===== src/rtl/jtframe_sdram_rrarb_if.sv =====
// jtframe_sdram_rrarb_if: requester and SDRAM-controller handshake bundle for the round-robin scheduler
// Signals:
//   req/rnw/addr/din/wrmask  - packed per-requester request fields (driven by requesters)
//   gnt/done                 - per-requester grant and completion pulse (driven by scheduler)
//   sdram_rd/sdram_wr/sdram_addr/data_write/sdram_wrmask - command to the controller
//   sdram_ack/data_rdy       - controller accept and completion
//   timeout_err              - sticky watchdog flag
interface jtframe_sdram_rrarb_if #(
    parameter int N      = 4,
    parameter int SDRAMW = 22
);
    logic [N-1:0]        req;
    logic [N-1:0]        rnw;
    logic [N*SDRAMW-1:0] addr;
    logic [N*16-1:0]     din;
    logic [N*2-1:0]      wrmask;
    logic [N-1:0]        gnt;
    logic [N-1:0]        done;
    logic                sdram_rd;
    logic                sdram_wr;
    logic [SDRAMW-1:0]   sdram_addr;
    logic [15:0]         data_write;
    logic [1:0]          sdram_wrmask;
    logic                sdram_ack;
    logic                data_rdy;
    logic                timeout_err;
    modport slave (
        input  req, rnw, addr, din, wrmask, sdram_ack, data_rdy,
        output gnt, done, sdram_rd, sdram_wr, sdram_addr, data_write, sdram_wrmask, timeout_err
    );
    modport master (
        output req, rnw, addr, din, wrmask, sdram_ack, data_rdy,
        input  gnt, done, sdram_rd, sdram_wr, sdram_addr, data_write, sdram_wrmask, timeout_err
    );
endinterface


===== src/rtl/jtframe_sdram_rrarb.sv =====
// jtframe_sdram_rrarb: round-robin SDRAM access scheduler with write precedence, read-starvation guard and watchdog
// Ports:
//   clk  - clock
//   rst  - synchronous reset, active-high
//   bus  - slave side of jtframe_sdram_rrarb_if: requests in, gnt/done out,
//          registered SDRAM command out, sdram_ack/data_rdy in, sticky timeout_err out
module jtframe_sdram_rrarb #(
    parameter int N      = 4,
    parameter int SDRAMW = 22,
    parameter int WRPRIO = 1,
    parameter int STARVE = 4,
    parameter int TOUT   = 255
) (
    input  logic                  clk,
    input  logic                  rst,
    jtframe_sdram_rrarb_if.slave  bus
);
    localparam int PW = $clog2(N);
    typedef enum logic [1:0] {IDLE, ISSUE, WAIT} state_t;
    state_t            state_q, state_d;
    logic [PW-1:0]     ptr_q, ptr_d, win;
    logic [PW:0]       sum;
    logic [3:0]        skip_q, skip_d;
    logic [9:0]        wd_q, wd_d;
    logic [N-1:0]      gnt_q, gnt_d, elig, wr_elig, cand, rot;
    logic              rd_q, rd_d, wr_q, wr_d, terr_q, terr_d;
    logic [SDRAMW-1:0] addr_q, addr_d;
    logic [15:0]       dw_q, dw_d;
    logic [1:0]        mask_q, mask_d;
    logic              busy, complete, tout, restrict_w, hit, arb, win_rd, drop_cmd;
    // The requester finishing this cycle is excluded so it cannot be re-granted back to back.
    assign elig       = bus.req & ~gnt_q;
    assign wr_elig    = elig & ~bus.rnw;
    assign restrict_w = (WRPRIO != 0) && (|wr_elig) && (skip_q < 4'(STARVE));
    assign cand       = restrict_w ? wr_elig : elig;
    assign busy       = state_q != IDLE;
    assign complete   = busy & bus.data_rdy;
    assign tout       = busy & ~bus.data_rdy & (wd_q == 10'(TOUT - 1));
    assign drop_cmd   = complete | tout | (state_q == ISSUE & bus.sdram_ack);
    // Rotate candidates so bit 0 is the requester at ptr; lowest set bit is the winner.
    always_comb begin
        rot = N'({cand, cand} >> ptr_q);
        hit = |rot;
        sum = '0;
        for (int k = N - 1; k >= 0; k--)
            if (rot[k]) sum = {1'b0, ptr_q} + (PW+1)'(k);
        win = sum >= (PW+1)'(N) ? PW'(sum - (PW+1)'(N)) : PW'(sum);
    end
    assign win_rd = bus.rnw[win];
    assign arb    = hit & (~busy | complete);
    always_ff @(posedge clk)
        state_q <= rst ? IDLE : state_d;
    always_comb
        state_d = arb ? ISSUE : (complete | tout) ? IDLE : (state_q == ISSUE & bus.sdram_ack) ? WAIT : state_q;
    always_comb begin
        gnt_d  = arb ? N'(1) << win : (complete | tout) ? '0 : gnt_q;
        rd_d   = arb ? win_rd : drop_cmd ? 1'b0 : rd_q;
        wr_d   = arb ? ~win_rd : drop_cmd ? 1'b0 : wr_q;
        addr_d = arb ? bus.addr[win*SDRAMW +: SDRAMW] : addr_q;
        dw_d   = arb ? bus.din[win*16 +: 16] : dw_q;
        mask_d = arb ? (win_rd ? 2'b11 : bus.wrmask[win*2 +: 2]) : mask_q;
        ptr_d  = arb ? (win == PW'(N - 1) ? '0 : win + PW'(1)) : ptr_q;
        // A read counts as skipped whenever a write is chosen by the restricted search while any read is eligible.
        skip_d = !arb ? skip_q : win_rd ? 4'd0 : (restrict_w & |(elig & bus.rnw)) ? skip_q + 4'd1 : skip_q;
        wd_d   = (arb | tout) ? 10'd0 : busy ? wd_q + 10'd1 : wd_q;
        terr_d = terr_q | tout;
    end
    always_ff @(posedge clk) begin
        if (rst) begin
            gnt_q  <= '0;
            rd_q   <= 1'b0;
            wr_q   <= 1'b0;
            addr_q <= '0;
            dw_q   <= '0;
            mask_q <= 2'b11;
            ptr_q  <= '0;
            skip_q <= '0;
            wd_q   <= '0;
            terr_q <= 1'b0;
        end else begin
            gnt_q  <= gnt_d;
            rd_q   <= rd_d;
            wr_q   <= wr_d;
            addr_q <= addr_d;
            dw_q   <= dw_d;
            mask_q <= mask_d;
            ptr_q  <= ptr_d;
            skip_q <= skip_d;
            wd_q   <= wd_d;
            terr_q <= terr_d;
        end
    end
    assign bus.gnt          = gnt_q;
    assign bus.done         = gnt_q & {N{bus.data_rdy}};
    assign bus.sdram_rd     = rd_q;
    assign bus.sdram_wr     = wr_q;
    assign bus.sdram_addr   = addr_q;
    assign bus.data_write   = dw_q;
    assign bus.sdram_wrmask = mask_q;
    assign bus.timeout_err  = terr_q;
endmodule

===== src/flat_wrapper.sv =====
// flat-port wrapper written by rule: the top's interface ports become plain ports
module jtframe_sdram_rrarb_flat 
#(
    parameter int N      = 4,
    parameter int SDRAMW = 22,
    parameter int WRPRIO = 1,
    parameter int STARVE = 4,
    parameter int TOUT   = 255
)
  (clk, rst, bus_req, bus_rnw, bus_addr, bus_din, bus_wrmask, bus_sdram_ack, bus_data_rdy, bus_gnt, bus_done, bus_sdram_rd, bus_sdram_wr, bus_sdram_addr, bus_data_write, bus_sdram_wrmask, bus_timeout_err);
  jtframe_sdram_rrarb_if #(.N(N), .SDRAMW(SDRAMW)) bus_i ();
  input  logic clk;
  input  logic rst;
  input wire logic [$bits(bus_i.req)-1:0] bus_req;
  input wire logic [$bits(bus_i.rnw)-1:0] bus_rnw;
  input wire logic [$bits(bus_i.addr)-1:0] bus_addr;
  input wire logic [$bits(bus_i.din)-1:0] bus_din;
  input wire logic [$bits(bus_i.wrmask)-1:0] bus_wrmask;
  input wire logic [$bits(bus_i.sdram_ack)-1:0] bus_sdram_ack;
  input wire logic [$bits(bus_i.data_rdy)-1:0] bus_data_rdy;
  output wire logic [$bits(bus_i.gnt)-1:0] bus_gnt;
  output wire logic [$bits(bus_i.done)-1:0] bus_done;
  output wire logic [$bits(bus_i.sdram_rd)-1:0] bus_sdram_rd;
  output wire logic [$bits(bus_i.sdram_wr)-1:0] bus_sdram_wr;
  output wire logic [$bits(bus_i.sdram_addr)-1:0] bus_sdram_addr;
  output wire logic [$bits(bus_i.data_write)-1:0] bus_data_write;
  output wire logic [$bits(bus_i.sdram_wrmask)-1:0] bus_sdram_wrmask;
  output wire logic [$bits(bus_i.timeout_err)-1:0] bus_timeout_err;
  assign bus_i.req = bus_req;
  assign bus_i.rnw = bus_rnw;
  assign bus_i.addr = bus_addr;
  assign bus_i.din = bus_din;
  assign bus_i.wrmask = bus_wrmask;
  assign bus_i.sdram_ack = bus_sdram_ack;
  assign bus_i.data_rdy = bus_data_rdy;
  assign bus_gnt = bus_i.gnt;
  assign bus_done = bus_i.done;
  assign bus_sdram_rd = bus_i.sdram_rd;
  assign bus_sdram_wr = bus_i.sdram_wr;
  assign bus_sdram_addr = bus_i.sdram_addr;
  assign bus_data_write = bus_i.data_write;
  assign bus_sdram_wrmask = bus_i.sdram_wrmask;
  assign bus_timeout_err = bus_i.timeout_err;
  jtframe_sdram_rrarb #(.N(N), .SDRAMW(SDRAMW), .WRPRIO(WRPRIO), .STARVE(STARVE), .TOUT(TOUT)) u_core (.clk(clk), .rst(rst), .bus(bus_i));
endmodule

===== config.mk =====
export PLATFORM = ihp-sg13g2
export DESIGN_NAME = jtframe_sdram_rrarb_flat
export DESIGN_NICKNAME = d
export VERILOG_FILES = /design/src/rtl/jtframe_sdram_rrarb_if.sv /design/src/rtl/jtframe_sdram_rrarb.sv /design/src/flat_wrapper.sv
export SDC_FILE = /design/constraint.sdc
export NUM_CORES = 1
export LEC_CHECK = 0
export BUFFER_PORTS_ARGS = -buffer_cell sg13g2_buf_2
export CAP_MARGIN = 30
export CORE_MARGIN = 20
export CORE_UTILIZATION = 51
export DETAILED_ROUTE_END_ITERATION = 7
export PLACE_DENSITY = 0.9
export SETUP_SLACK_MARGIN = 0.5
export SYNTH_ARGS = -nofsm -noshare
export SYNTH_HDL_FRONTEND = slang
export SYNTH_SLANG_ARGS = --single-unit

===== constraint.sdc =====
create_clock -name clk -period 3.85 [get_ports clk]
set_input_delay 1.155 -clock clk [delete_from_list [all_inputs] [get_ports clk]]
set_output_delay 1.155 -clock clk [all_outputs]
set_load 0.05 [all_outputs]

Word-level counts from Yosys, hierarchy flattened
Index checks and enable logic that the tools add are counted.
W data, S select, Z words.
{"block": "word_totals", "elab_cells": 83, "out_inout_bits": 51, "in_bits": 172, "reg_bits": 65}
{"block": "op_classes", "n_reduce_logical": 12, "n_mul": 1, "addsub": 7, "n_shift": 5, "eq_ne": 3, "muxes": 20, "n_lt_le_gt_ge": 3, "bitwise_logic": 20}
{"operator": "$shiftx A88 B8 Y22", "count": 1}
{"operator": "$shiftx A64 B7 Y16", "count": 1}
{"operator": "$mux W4", "count": 5}
{"operator": "$and A4 B4 Y4", "count": 4}
{"operator": "$mux W3", "count": 4}
{"operator": "$reduce_or A4 Y1", "count": 3}
{"operator": "$add A10 B1 Y10 const B", "count": 1}
{"operator": "$eq A10 B8 Y1 const B", "count": 1}
{"operator": "$not A4 Y4", "count": 2}
{"operator": "$reduce_bool A2 Y1", "count": 4}
{"operator": "$shiftx A8 B4 Y2", "count": 1}
{"operator": "$shr A8 B2 Y4", "count": 1}
{"operator": "$mux W1", "count": 7}
{"operator": "$add A2 B2 Y3 const B", "count": 2}
{"operator": "$and A1 B1 Y1", "count": 6}
{"operator": "$mul A2 B4 Y6 const B", "count": 1}
{"operator": "$mux W2", "count": 3}
{"operator": "$or A1 B1 Y1", "count": 5}
{"operator": "$add A4 B1 Y4 const B", "count": 1}
{"operator": "$lt A4 B3 Y1 const B", "count": 1}
{"operator": "$shl A1 B2 Y4 const A", "count": 1}
{"operator": "$add A2 B1 Y3 const B", "count": 1}
{"operator": "$ge A3 B3 Y1 const B", "count": 1}
{"operator": "$lt A2 B3 Y1 const B", "count": 1}
{"operator": "other kinds (11)", "count": 13}

Longest topological paths before layout
Gate-level depths: netlist (run 1).
{"block": "logic_depth", "ltp_word": 17, "mapped_depth": 11}

Worst setup path after synthesis (run 1)
Ideal clock, no wire load.
{"block": "synth_timing", "path_type": "input-to-output", "start": "input port bus_data_rdy", "end": "output port bus_done[0]", "required_time_ns": 2.695, "path_slack_ns": 1.206, "n_path_buf": 1, "t_arrival_ns": 1.489, "path_stages": 2, "path_cell_list": "buf_1 > and2_1"}
{"block": "synth_between", "elab_chain_len": 1}
{"element": "start: declaration", "line_no": "flat_wrapper.sv:20", "text": "input wire logic [$bits(bus_i.data_rdy)-1:0] bus_data_rdy;"}
{"element": "$and A4 B4 Y4", "line_no": "jtframe_sdram_rrarb.sv:94", "text": "assign bus.done = gnt_q & {N{bus.data_rdy}};"}
{"element": "end: declaration", "line_no": "flat_wrapper.sv:22", "text": "output wire logic [$bits(bus_i.done)-1:0] bus_done;"}
Every way passes these cells.

Final worst setup path (run 1)
{"block": "layout_timing", "start": "input port bus_req[0]", "end": "register u_core.mask_q[0] (netlist: u_core.bus.sdram_wrmask[0])"}
{"block": "layout_between", "elab_chain_len": 15, "elab_cells_between_ends": 19, "classes_between": "add/sub: 1; order compare: 1; shift: 2; mux: 9; bitwise: 3; reduce/logical: 3"}
{"element": "start: declaration", "line_no": "flat_wrapper.sv:14", "text": "input wire logic [$bits(bus_i.req)-1:0] bus_req;"}
{"element": "$and A4 B4 Y4 *", "line_no": "jtframe_sdram_rrarb.sv:32", "text": "assign elig = bus.req & ~gnt_q;"}
{"element": "$and A4 B4 Y4", "line_no": "jtframe_sdram_rrarb.sv:33", "text": "assign wr_elig = elig & ~bus.rnw;"}
{"element": "$reduce_or A4 Y1", "line_no": "jtframe_sdram_rrarb.sv:34", "text": "assign restrict_w = (WRPRIO != 0) && (|wr_elig) && (skip_q < 4'(STARVE));"}
{"element": "$logic_and A1 B1 Y1", "line_no": "jtframe_sdram_rrarb.sv:34"}
{"element": "$mux W4 *", "line_no": "jtframe_sdram_rrarb.sv:35", "text": "assign cand = restrict_w ? wr_elig : elig;"}
{"element": "$shr A8 B2 Y4 *", "line_no": "jtframe_sdram_rrarb.sv:42", "text": "rot = N'({cand, cand} >> ptr_q);"}
{"element": "branches (longest 9 deep; another with $ge A3 B3 Y1)"}
{"element": "end signal: assignment", "line_no": "jtframe_sdram_rrarb.sv:86", "text": "mask_q <= mask_d;"}
{"element": "end: declaration", "line_no": "jtframe_sdram_rrarb.sv:29", "text": "logic [1:0] mask_q, mask_d;"}
Mark *: on every way between the ends. The select of a mux whose other input is x is not followed.
A chain may end at the register's enable or synchronous reset.

==> results of run 1 <==
==> stage by stage <==
stage          util [%]  hold slack (ns)  worst slack (ns)
3_3_place_gp       67.3            0.279             0.787
4_1_cts            70.5            0.304              1.03
3_5_place_dp       67.3            0.294             0.699
2_1_floorplan         -            0.269              1.21
5_1_grt            70.5            0.313             0.907
6_report           70.5            0.301             0.984
==> power by group through the flow <==
stage               combinational (mW)  sequential, mW  clock (mW)
finish                            1.20            1.17       0.526
global route                      1.28            1.18       0.561
CTS                               1.20            1.17       0.535
detailed placement                1.19            1.18           0
global placement                  1.16            1.17           0
floorplan                        0.762            1.38           0
==> worst paths after layout <==
kind | endpoint | slack, ns | cells past startpoint
worst max-delay path | u_core.bus.sdram_wrmask[0] | 0.98 | 11
worst min-delay path | u_core.bus.data_write[13] | 0.30 | 2
worst max register to register | u_core.bus.sdram_wrmask[0] | 1.65 | 10
worst min register to register | u_core.bus.data_write[13] | 0.30 | 2
==> critical path, delay by kind of cell <==
family	cells	cell delay, ns
simple gates	2	0.47
buf+inv	3	0.42
mux	2	0.33
compound gates	4	0.69
==> cells in the final DEF (no fill, tap or decap), types with 29 or more instances in the layout <==
cell type,count
sg13g2_buf_2,225
sg13g2_inv_1,30
sg13g2_tiehi,65
sg13g2_a21oi_1,46
sg13g2_buf_1,35
sg13g2_dfrbpq_1,65
sg13g2_nand2_1,55
sg13g2_nor2_1,29
sg13g2_o21ai_1,32
==> cell type report <==
| cell class | count | area [µm²] |
|---|---|---|
| Multi-Input combinational cell | 335 | 4070 |
| Fill cell | 719 | 4440 |
| Clock inverter | 15 | 81.6 |
| Tie cell | 65 | 472 |
| Inverter | 15 | 81.6 |
| Timing Repair Buffer | 261 | 2320 |
| Sequential cell | 65 | 3180 |
| Clock buffer | 17 | 392 |
==> registers in the layout (all words and copies together) (netlist names) <==
signal and count:
u_core.state_q 2, u_core.skip_q 4, u_core.bus.sdram_wr 1, u_core.bus.timeout_err 1, u_core.wd_q 10, u_core.ptr_q 2
u_core.bus.sdram_addr 22, u_core.bus.data_write 16, u_core.bus.sdram_wrmask 2, u_core.bus.sdram_rd 1, u_core.bus.gnt 4
==> cell families after synthesis <==
logic type | Yosys count
and+or+nand+nor | 152
AOI/OAI and AO/OA | 132
DFF | 65
buffers and inverters | 54
muxes | 42
xor gates and xnor gates | 9
other | 1
==> per-layer routing <==
metal	vias to the layer above	share of wire, %	wire length, µm	GRT usage (%)
Metal4	2	5.5	1190	0.408
Metal3	182	37	8090	14.7
Metal5	-	0.051	11	0
Metal1	2277	-	-	-
Metal2	2034	57	12400	29.9
==> run_results.csv, run 1 <==
group,metric,value,unit
clocking,cts_tree,"done",
yosys,synth_top_area_share,40.2,%
clocking,clock_tree.htree_level_count,4,
route,final_routed_wire_length_divided_by_cell_count,28.0,µm
yosys,yosys_warnings,1,
placement,placement.io_buffers,222,
pwr,ir_worst_vdd,3940,µV
clocking,cts_setup_buffers,0,
floorplanning,die_y,165,µm
worst_setup_path,crit_path_top_delay_cell,"sg13g2_and3_1",
sta,hold_violations,0,
yosys,mappedNetlistArea,0.00793,mm²
route,route.antenna.remaining_nets,0,
clocking,clk_latency,0.33,ns
sta,final-max-slew-violation-count,0,
yosys,synth_cell_type_count,39,
outcome,status,"finished with violations",
pwr,comb_power_share,41.6,%
floorplanning,die_ar,0.0271,mm²
layout,final_cell_area,0.0106,mm²
yosys,yosys.area_share.xor_xnor,1.65,%
layout,antenna_cells,0,
pwr,power.switching,0.949,mW
global_routing,grt_pass1_wl,32.4,mm
clocking,cts_inserted_buffers,17,
clocking,cts_num_sinks,65,
worst_setup_path,timing.critical_path.slowest_cell_delay,0.38,ns
yosys,ys_top_cells_by_count,"sg13g2_dfrbpq_1 (65), sg13g2_nand2_1 (55), sg13g2_a21oi_1 (46), sg13g2_o21ai_1 (32), sg13g2_nor2_1 (29)",
yosys,largest_family_of_logic_cells_by_synthesized_area,"compound AO/OA/AOI/OAI gates",
pwr,cellInternalPower,1.95,mW
route,drc,0,
floorplanning,io_pins,223,
worst_setup_path,start_of_the_worst_register_to_register_path,"u_core.bus.gnt[2]",
global_routing,grt_max_degree,17,
pwr,p_clk_share,18.1,%
sta,setup_repair_after_global_routing_missed_its_margin,"no",
pwr,power.static_leakage,351,nW
outcome,violations_in_the_final_reports,"max-fanout violations",
worst_setup_path,timing.critical_path.from,"bus_req[0]",
hold_path,min-delay-start,"u_core.bus.data_write[13]",
placement,detailedPlacementHpwl,18.6,mm
global_routing,antenna_found_initial,0,
sta,tightest_slew,0.387,ns
worst_setup_path,crit_chain,"buf_2, nor2b_2, a22oi_1, a21oi_2, o21ai_1, and3_1, buf_8, buf_2, mux2_2, mux2_1, a22oi_1",
placement,detailed_place.area,0.0101,mm²
route,initialDrtViolationCount,346,
sta,finalSetupViolations,0,
sta,final_min_period,2.87,ns
worst_setup_path,cp_data_arrival_time,3.06,ns
global_routing,grt_overflow_total,0,
sta,max-slew-margin-rel,84.6,%
hold_path,worstHoldPathType,"flip-flop to flip-flop",
pwr,fin_total_pwr,2.90,mW
yosys,average_cell_area_after_synthesis,17.4,µm²
floorplanning,core,0.0150,mm²
yosys,synth_compound_area_share,17.9,%
global_routing,grt_pass1_vias,4666,
floorplanning,rows,32,
pwr,power_density,273,mW/mm²
worst_setup_path,worst-setup-path-type,"input pin to flip-flop",
global_routing,groute.usage.overall,10.8,%
yosys,synth_ff_type,"sg13g2_dfrbpq_1",
layout,layout-drive-gt1-share,35.6,%
floorplanning,nWellTaps,0,
job,cap_viol_max_count,0,
placement,finalWeightedCongestion,0.618,
pwr,sw_frac_of_total,32.8,%
clocking,clockBufferDepth,2,
yosys,postSynthCellCount,455,
yosys,cell_type_with_the_largest_total_area_after_synthesis,"sg13g2_dfrbpq_1",
yosys,synth-seq-cells,65,
yosys,muxShareOfSynthArea,14.7,%
worst_setup_path,start_kind,"input pin",
floorplanning,starting_utilization_of_the_core_area,52.7,%
route,route.final.wire_length,21.7,mm
worst_setup_path,critical_path_peak_fanout,8,
floorplanning,chipWidth,165,µm
clocking,cts_hold_buf,0,
worst_setup_path,endpoint_kind,"flip-flop",
route,first_pass_iters,4,
layout,final_net_count,932,
clocking,cts_resized,0,
layout,stdcell_count,773,
sta,pins_over_their_fanout_limit,1,
placement,placed_cells_incl_taps,741,
route,routed_via_density,5.82,
sta,fin_skew,0.00682,ns
sta,final_min_period_over_clock_period,74.5,%
worst_setup_path,required,4.04,ns
sta,max_freq,0.349,GHz
yosys,top_count_cell_post_synth,"sg13g2_dfrbpq_1",
layout,syn_to_final_growth,33.7,%
clocking,clk_root_buffer_cell,"sg13g2_buf_4",
sta,fin_tns_setup,0,ns
yosys,netlist_top_cells_area,"sg13g2_dfrbpq_1 (40%), sg13g2_mux4_1 (9.6%), sg13g2_a21oi_1 (5.3%)",
yosys,yosys.area_share.simple,17.0,%
route,detailroute.via_count,4495,
pwr,power.sequential.fraction,40.3,%
yosys,synth_seq_area_share,40.2,%
clocking,clk_transition_reported_paths,0.03,ns
Note: power is estimated with default switching activity, not from simulation.
==> run 2: changes to the inputs <==
- CORE_UTILIZATION: 51 -> 45
- PLACE_DENSITY: 0.9 -> 0.84
- clock period: 3.85 -> 2.6 ns (I/O delays scaled with it)
==> run 2 against run 1 <==
  * The run still ends with max-fanout violations unresolved
  * Count of clock-buffer cells in the layout is the same
  * Core utilization shrank 6.8 points
  * Sequential share of layout area shrank 0.66 points
  * Critical endpoint is now u_core.bus.data_write[13]
  * Cell area grew 2.3%
  * Final cell count grew 2.3%
  * Worst setup slack lost 0.46 ns
  * Die area grew 10%
  * Worst hold slack lost 0.0069 ns
  * Non-clock buffer count grew 18
  * Clock power grew 49%
  * Sequential power grew 48%
  * Clock skew shrank 0.0031 ns
==> run_results.csv, run 2 (synthesis results as in run 1) <==
group,metric,value,unit
outcome,status,"finished with violations",
clocking,cts_num_sinks,65,
route,route.final.wire_length,22.3,mm
worst_setup_path,start_kind,"input pin",
layout,final_net_count,950,
sta,setup_repair_after_global_routing_missed_its_margin,"yes",
worst_setup_path,required,2.80,ns
worst_setup_path,cp_data_arrival_time,2.28,ns
route,initialDrtViolationCount,301,
pwr,fin_total_pwr,4.38,mW
layout,layout-drive-gt1-share,37.9,%
route,drc,0,
placement,finalWeightedCongestion,0.630,
worst_setup_path,worst_r2r_endpoint,"u_core.bus.data_write[13]",
sta,pins_over_their_fanout_limit,1,
layout,antenna_cells,0,
clocking,clk_latency,0.33,ns
worst_setup_path,start_of_the_worst_register_to_register_path,"u_core.bus.gnt[2]",
global_routing,grt_pass1_vias,4543,
sta,max_freq,0.481,GHz
hold_path,hold_path_end,"u_core.bus.sdram_wr",
floorplanning,nWellTaps,0,
floorplanning,chipWidth,173,µm
pwr,power_density,405,mW/mm²
worst_setup_path,worst-r2r-setup-slack,0.80,ns
hold_path,min_path_cells,2,
hold_path,worstHoldPathType,"flip-flop to flip-flop",
route,routed_via_density,5.75,
global_routing,grt_overflow_total,0,
sta,tightest_slew,0.307,ns
pwr,cellInternalPower,2.95,mW
pwr,p_clk_share,17.9,%
route,route.antenna.remaining_nets,0,
sta,max-slew-margin-rel,87.7,%
route,first_pass_iters,4,
outcome,violations_in_the_final_reports,"max-fanout violations",
worst_setup_path,endpoint_kind,"flip-flop",
clocking,clk_transition_reported_paths,0.03,ns
clocking,cts_tree,"done",
pwr,ir_worst_vdd,9150,µV
global_routing,grt_pass1_wl,32.7,mm
floorplanning,starting_utilization_of_the_core_area,46.6,%
global_routing,groute.usage.overall,9.94,%
layout,mostFrequentLayoutCell,"sg13g2_buf_2",
placement,placement.io_buffers,222,
sta,fin_tns_setup,0,ns
pwr,sw_frac_of_total,32.6,%
worst_setup_path,worst-setup-path-type,"input pin to flip-flop",
layout,final.fill_count,906,
global_routing,antenna_found_initial,0,
placement,detailedPlacementHpwl,18.8,mm
clocking,clockBufferDepth,2,
route,detailroute.via_count,4550,
worst_setup_path,rr_worst_depth,11,
sta,finalSetupViolations,0,
clocking,clk_root_buffer_cell,"sg13g2_buf_4",
pwr,power.static_leakage,453,nW
sta,final-max-slew-violation-count,0,
sta,hold_violations,0,
layout,largest_register_ffs,22,
hold_path,min-delay-start,"u_core.bus.sdram_wr",
global_routing,grt_max_degree,17,
pwr,power.sequential.fraction,39.5,%
sta,layout_setup_ws,0.520,ns
placement,preCtsSetupSlack,0.101,ns
floorplanning,io_pins,223,
route,metal3_length,8.84,mm
sta,final_min_period,2.08,ns
clocking,cts_inserted_buffers,17,
floorplanning,core,0.0170,mm²
pwr,comb_power_share,42.6,%
pwr,power.switching,1.43,mW
route,final_routed_wire_length_divided_by_cell_count,28.2,µm
layout,mostFrequentLayoutCells,"sg13g2_buf_2 (237), sg13g2_dfrbpq_1 (65), sg13g2_tiehi (65)",
sta,fin_skew,0.00370,ns
clocking,clock_tree.htree_level_count,4,
floorplanning,rows,34,
floorplanning,die_ar,0.0298,mm²
route,metal2_length,11.9,mm
layout,syn_to_final_growth,36.7,%
sta,final_min_period_over_clock_period,80.0,%
worst_setup_path,critical_path_peak_fanout,7,
job,cap_viol_max_count,0,
route,metal4_length,1.47,mm
floorplanning,die_y,173,µm
run 2: per-stage QoR:
step	std cells	hold WS (ns)	util, %	area, µm²
after floorplan	519	0.278	-	8430
after global placement	750	0.287	60.2	10300
after detailed placement	750	0.291	60.2	10300
after CTS	784	0.299	63.1	10700
after global routing	791	0.307	63.6	10800
final	791	0.295	63.6	10800
run 2: layer usage:
metal / global-route usage (%) / share of wire, %
Metal5: 0 / 0.13
Metal2: 26.2 / 54
Metal3: 14.7 / 40
Metal4: 0.263 / 6.6
run 2: critical path, stage by stage:
cell and delay, ns:
sg13g2_buf_2 0.06, sg13g2_nor2b_2 0.13, sg13g2_a22oi_1 0.17, sg13g2_a21o_1 0.19
sg13g2_o21ai_1 0.16, sg13g2_and3_2 0.22, sg13g2_buf_8 0.10, sg13g2_buf_2 0.13
sg13g2_mux4_1 0.24, sg13g2_nand2_1 0.04, sg13g2_a21oi_1 0.06
run 2: power by group through the flow:
stage / clock network [mW] / registers, mW / logic (mW)
CTS: 0.797 / 1.73 / 1.84
global route: 0.841 / 1.75 / 1.99
finish: 0.786 / 1.73 / 1.87
detailed placement: 0 / 1.74 / 1.83
floorplan: 0 / 2.04 / 1.15
global placement: 0 / 1.73 / 1.79
run 2: worst max-delay path by stage:
stage / start / endpoint / slack, ns
after global placement: bus_req[0] / u_core.bus.sdram_addr[1] / 0.14
after floorplan: bus_req[2] / u_core.bus.sdram_addr[13] / 0.40
after detailed placement: bus_req[0] / u_core.bus.sdram_addr[7] / 0.10
after global routing: bus_req[1] / u_core.bus.sdram_addr[7] / 0.47
after CTS: bus_req[1] / u_core.bus.sdram_addr[7] / 0.47
final: bus_req[1] / u_core.bus.data_write[13] / 0.52
run 2: what timing repair did:
item / CTS / global route
endpoints found under the setup margin: 21 / 41
pin swaps: 1 / 5
setup buffers: 2 / 7
hold buffers: 0 / 0
gates resized for setup: 3 / 14
run 2: final cells by class:
| class | instances | area [µm²] | share of cell area, % |
|---|---|---|---|
| multi-input combinational | 335 | 4090 | 37.7 |
| sequential | 65 | 3180 | 29.4 |
| timing repair buffer | 279 | 2530 | 23.4 |
| tie | 65 | 472 | 4.35 |
| clock buffer | 17 | 392 | 3.62 |
| clock inverter | 15 | 81.6 | 0.754 |
| inverter | 15 | 81.6 | 0.754 |
==> run 3: changes to the inputs <==
- clock period: 2.6 -> 1.9 ns (I/O delays scaled with it)
==> run 3 against run 2 <==
  * The run still ends with max-fanout violations unresolved
  * Sequential share of layout area shrank 3.2 points
  * Die area is the same
  * Flip-flop and latch count is the same
  * Worst hold slack gained 0.0069 ns
  * Count of clock-buffer cells in the layout is the same
  * Final cell count grew 9.1%
  * First-iteration DRC count shrank 21%
  * Global-route usage grew 0.32 points
  * Critical path depth shrank 1
  * Cell area grew 12%
  * Routed wire length grew 4.2%
  * Core utilization grew 7.9 points
  * Critical endpoint is now u_core.bus.sdram_wrmask[0]
==> run_results.csv, run 3 (synthesis results as in run 1) <==
group,metric,value,unit
pwr,power.static_leakage,411,nW
route,routed_via_density,5.55,
placement,placed_cells_incl_taps,799,
route,route.final.wire_length,23.2,mm
placement,detailedPlacementHpwl,19.1,mm
global_routing,groute.usage.overall,10.3,%
layout,stdcell_count,863,
hold_path,worstHoldPathType,"flip-flop to flip-flop",
global_routing,grt_max_degree,17,
route,detailroute.via_count,4788,
worst_setup_path,worst-setup-path-type,"input pin to flip-flop",
worst_setup_path,worst-r2r-setup-slack,0.22,ns
worst_setup_path,rr_worst_depth,10,
outcome,violations_in_the_final_reports,"max-fanout violations",
floorplanning,starting_utilization_of_the_core_area,46.6,%
clocking,clk_transition_reported_paths,0.03,ns
clocking,cts_num_sinks,65,
sta,final_min_period_over_clock_period,93.4,%
worst_setup_path,critical_path_peak_fanout,6,
worst_setup_path,start_kind,"input pin",
layout,mostFrequentLayoutCell,"sg13g2_buf_2",
global_routing,grt_pass1_vias,4881,
layout,largest_register_ffs,22,
sta,fin_skew,0.00606,ns
pwr,ir_worst_vdd,11500,µV
floorplanning,io_pins,223,
global_routing,grt_pass1_wl,34.1,mm
clocking,cts_inserted_buffers,17,
floorplanning,chipWidth,173,µm
floorplanning,nWellTaps,0,
layout,mostFrequentLayoutCells,"sg13g2_buf_2 (232), sg13g2_buf_1 (78), sg13g2_tiehi (65)",
sta,final_min_period,1.77,ns
worst_setup_path,endpoint_kind,"flip-flop",
floorplanning,rows,34,
worst_setup_path,start_of_the_worst_register_to_register_path,"u_core.skip_q[2]",
sta,hold_violations,0,
floorplanning,core,0.0170,mm²
placement,finalWeightedCongestion,0.610,
placement,placement.io_buffers,222,
outcome,status,"finished with violations",
clocking,clockBufferDepth,2,
clocking,cts_tree,"done",
floorplanning,die_ar,0.0298,mm²
sta,max_freq,0.563,GHz
route,initialDrtViolationCount,237,
sta,setup_repair_after_global_routing_missed_its_margin,"yes",
clocking,clk_latency,0.33,ns
clocking,clk_root_buffer_cell,"sg13g2_buf_4",
route,final_routed_wire_length_divided_by_cell_count,26.9,µm
sta,max-slew-margin-rel,88.5,%
sta,finalSetupViolations,0,
global_routing,antenna_found_initial,0,
global_routing,grt_overflow_total,0,
layout,syn_to_final_growth,53.6,%
pwr,power_density,539,mW/mm²
route,route.antenna.remaining_nets,0,
floorplanning,die_y,173,µm
hold_path,min_path_cells,2,
worst_setup_path,required,2.10,ns
worst_setup_path,timing.critical_path.from,"bus_req[3]",
clocking,cts_hold_buf,0,
route,first_pass_iters,4,
layout,final_net_count,1022,
layout,antenna_cells,0,
worst_setup_path,cp_data_arrival_time,1.98,ns
hold_path,min-delay-start,"u_core.bus.data_write[14]",
job,cap_viol_max_count,0,
sta,fin_tns_setup,0,ns
route,drc,0,
sta,pins_over_their_fanout_limit,1,
sta,tightest_slew,0.289,ns
layout,layout-drive-gt1-share,41.5,%
sta,final-max-slew-violation-count,0,
clocking,clock_tree.htree_level_count,4,
## run 3: worst max-delay path, stage by stage
cell	delay, ns
sg13g2_buf_16	0.06
sg13g2_nor2b_2	0.09
sg13g2_a22oi_1	0.17
sg13g2_a21o_1	0.21
sg13g2_buf_1	0.13
sg13g2_or4_1	0.14
sg13g2_nand2_2	0.14
sg13g2_buf_4	0.14
sg13g2_nor4_2	0.21
sg13g2_a22oi_1	0.12
## run 3: cell type report
type,instances,area [µm²]
clock buffers,17,392
fillers,785,4850
inverters,15,81.6
flip-flops and latches,65,3190
repair buffers,351,3770
tie cells,65,472
clock inverters,15,81.6
multi-input cells,335,4190
## run 3: per-layer routing
layer	wire, µm	global-route usage [%]	vias up
Metal1	-	-	2457
Metal2	13300	28.3	2157
Metal3	8780	14.2	174
Metal4	1120	0.232	0
Metal5	0	0	-
## run 3: worst paths after layout
check / to
max: u_core.bus.sdram_wrmask[0]
min: u_core.bus.data_write[14]
max reg2reg: u_core.bus.sdram_addr[9]
min reg2reg: u_core.bus.data_write[14]
## run 3: power by group
part	switching (mW)	internal (mW)	total [mW]
logic	1.56	1.57	3.13
clock network	0.410	0.657	1.07
registers	0.117	2.25	2.37
## run 3: what timing repair did
action	4_1_cts	5_1_grt
setup endpoints to repair	68	68
gates resized for setup	56	21
setup buffers	22	10
pin swaps	25	16
gates cloned	0	0
## run 3: through the flow
step                hold WS (ns)  setup WS (ns)  util, %  area, µm²  power (mW)
floorplan                  0.278        -0.0880        -       8540        4.39
global placement           0.286         -0.131     64.1      10900        5.09
detailed placement         0.296         -0.215     64.1      10900        5.16
CTS                        0.301          0.193     70.3      12000        6.46
global route               0.316         0.0803     71.5      12200        6.83
finish                     0.301          0.125     71.5      12200        6.56
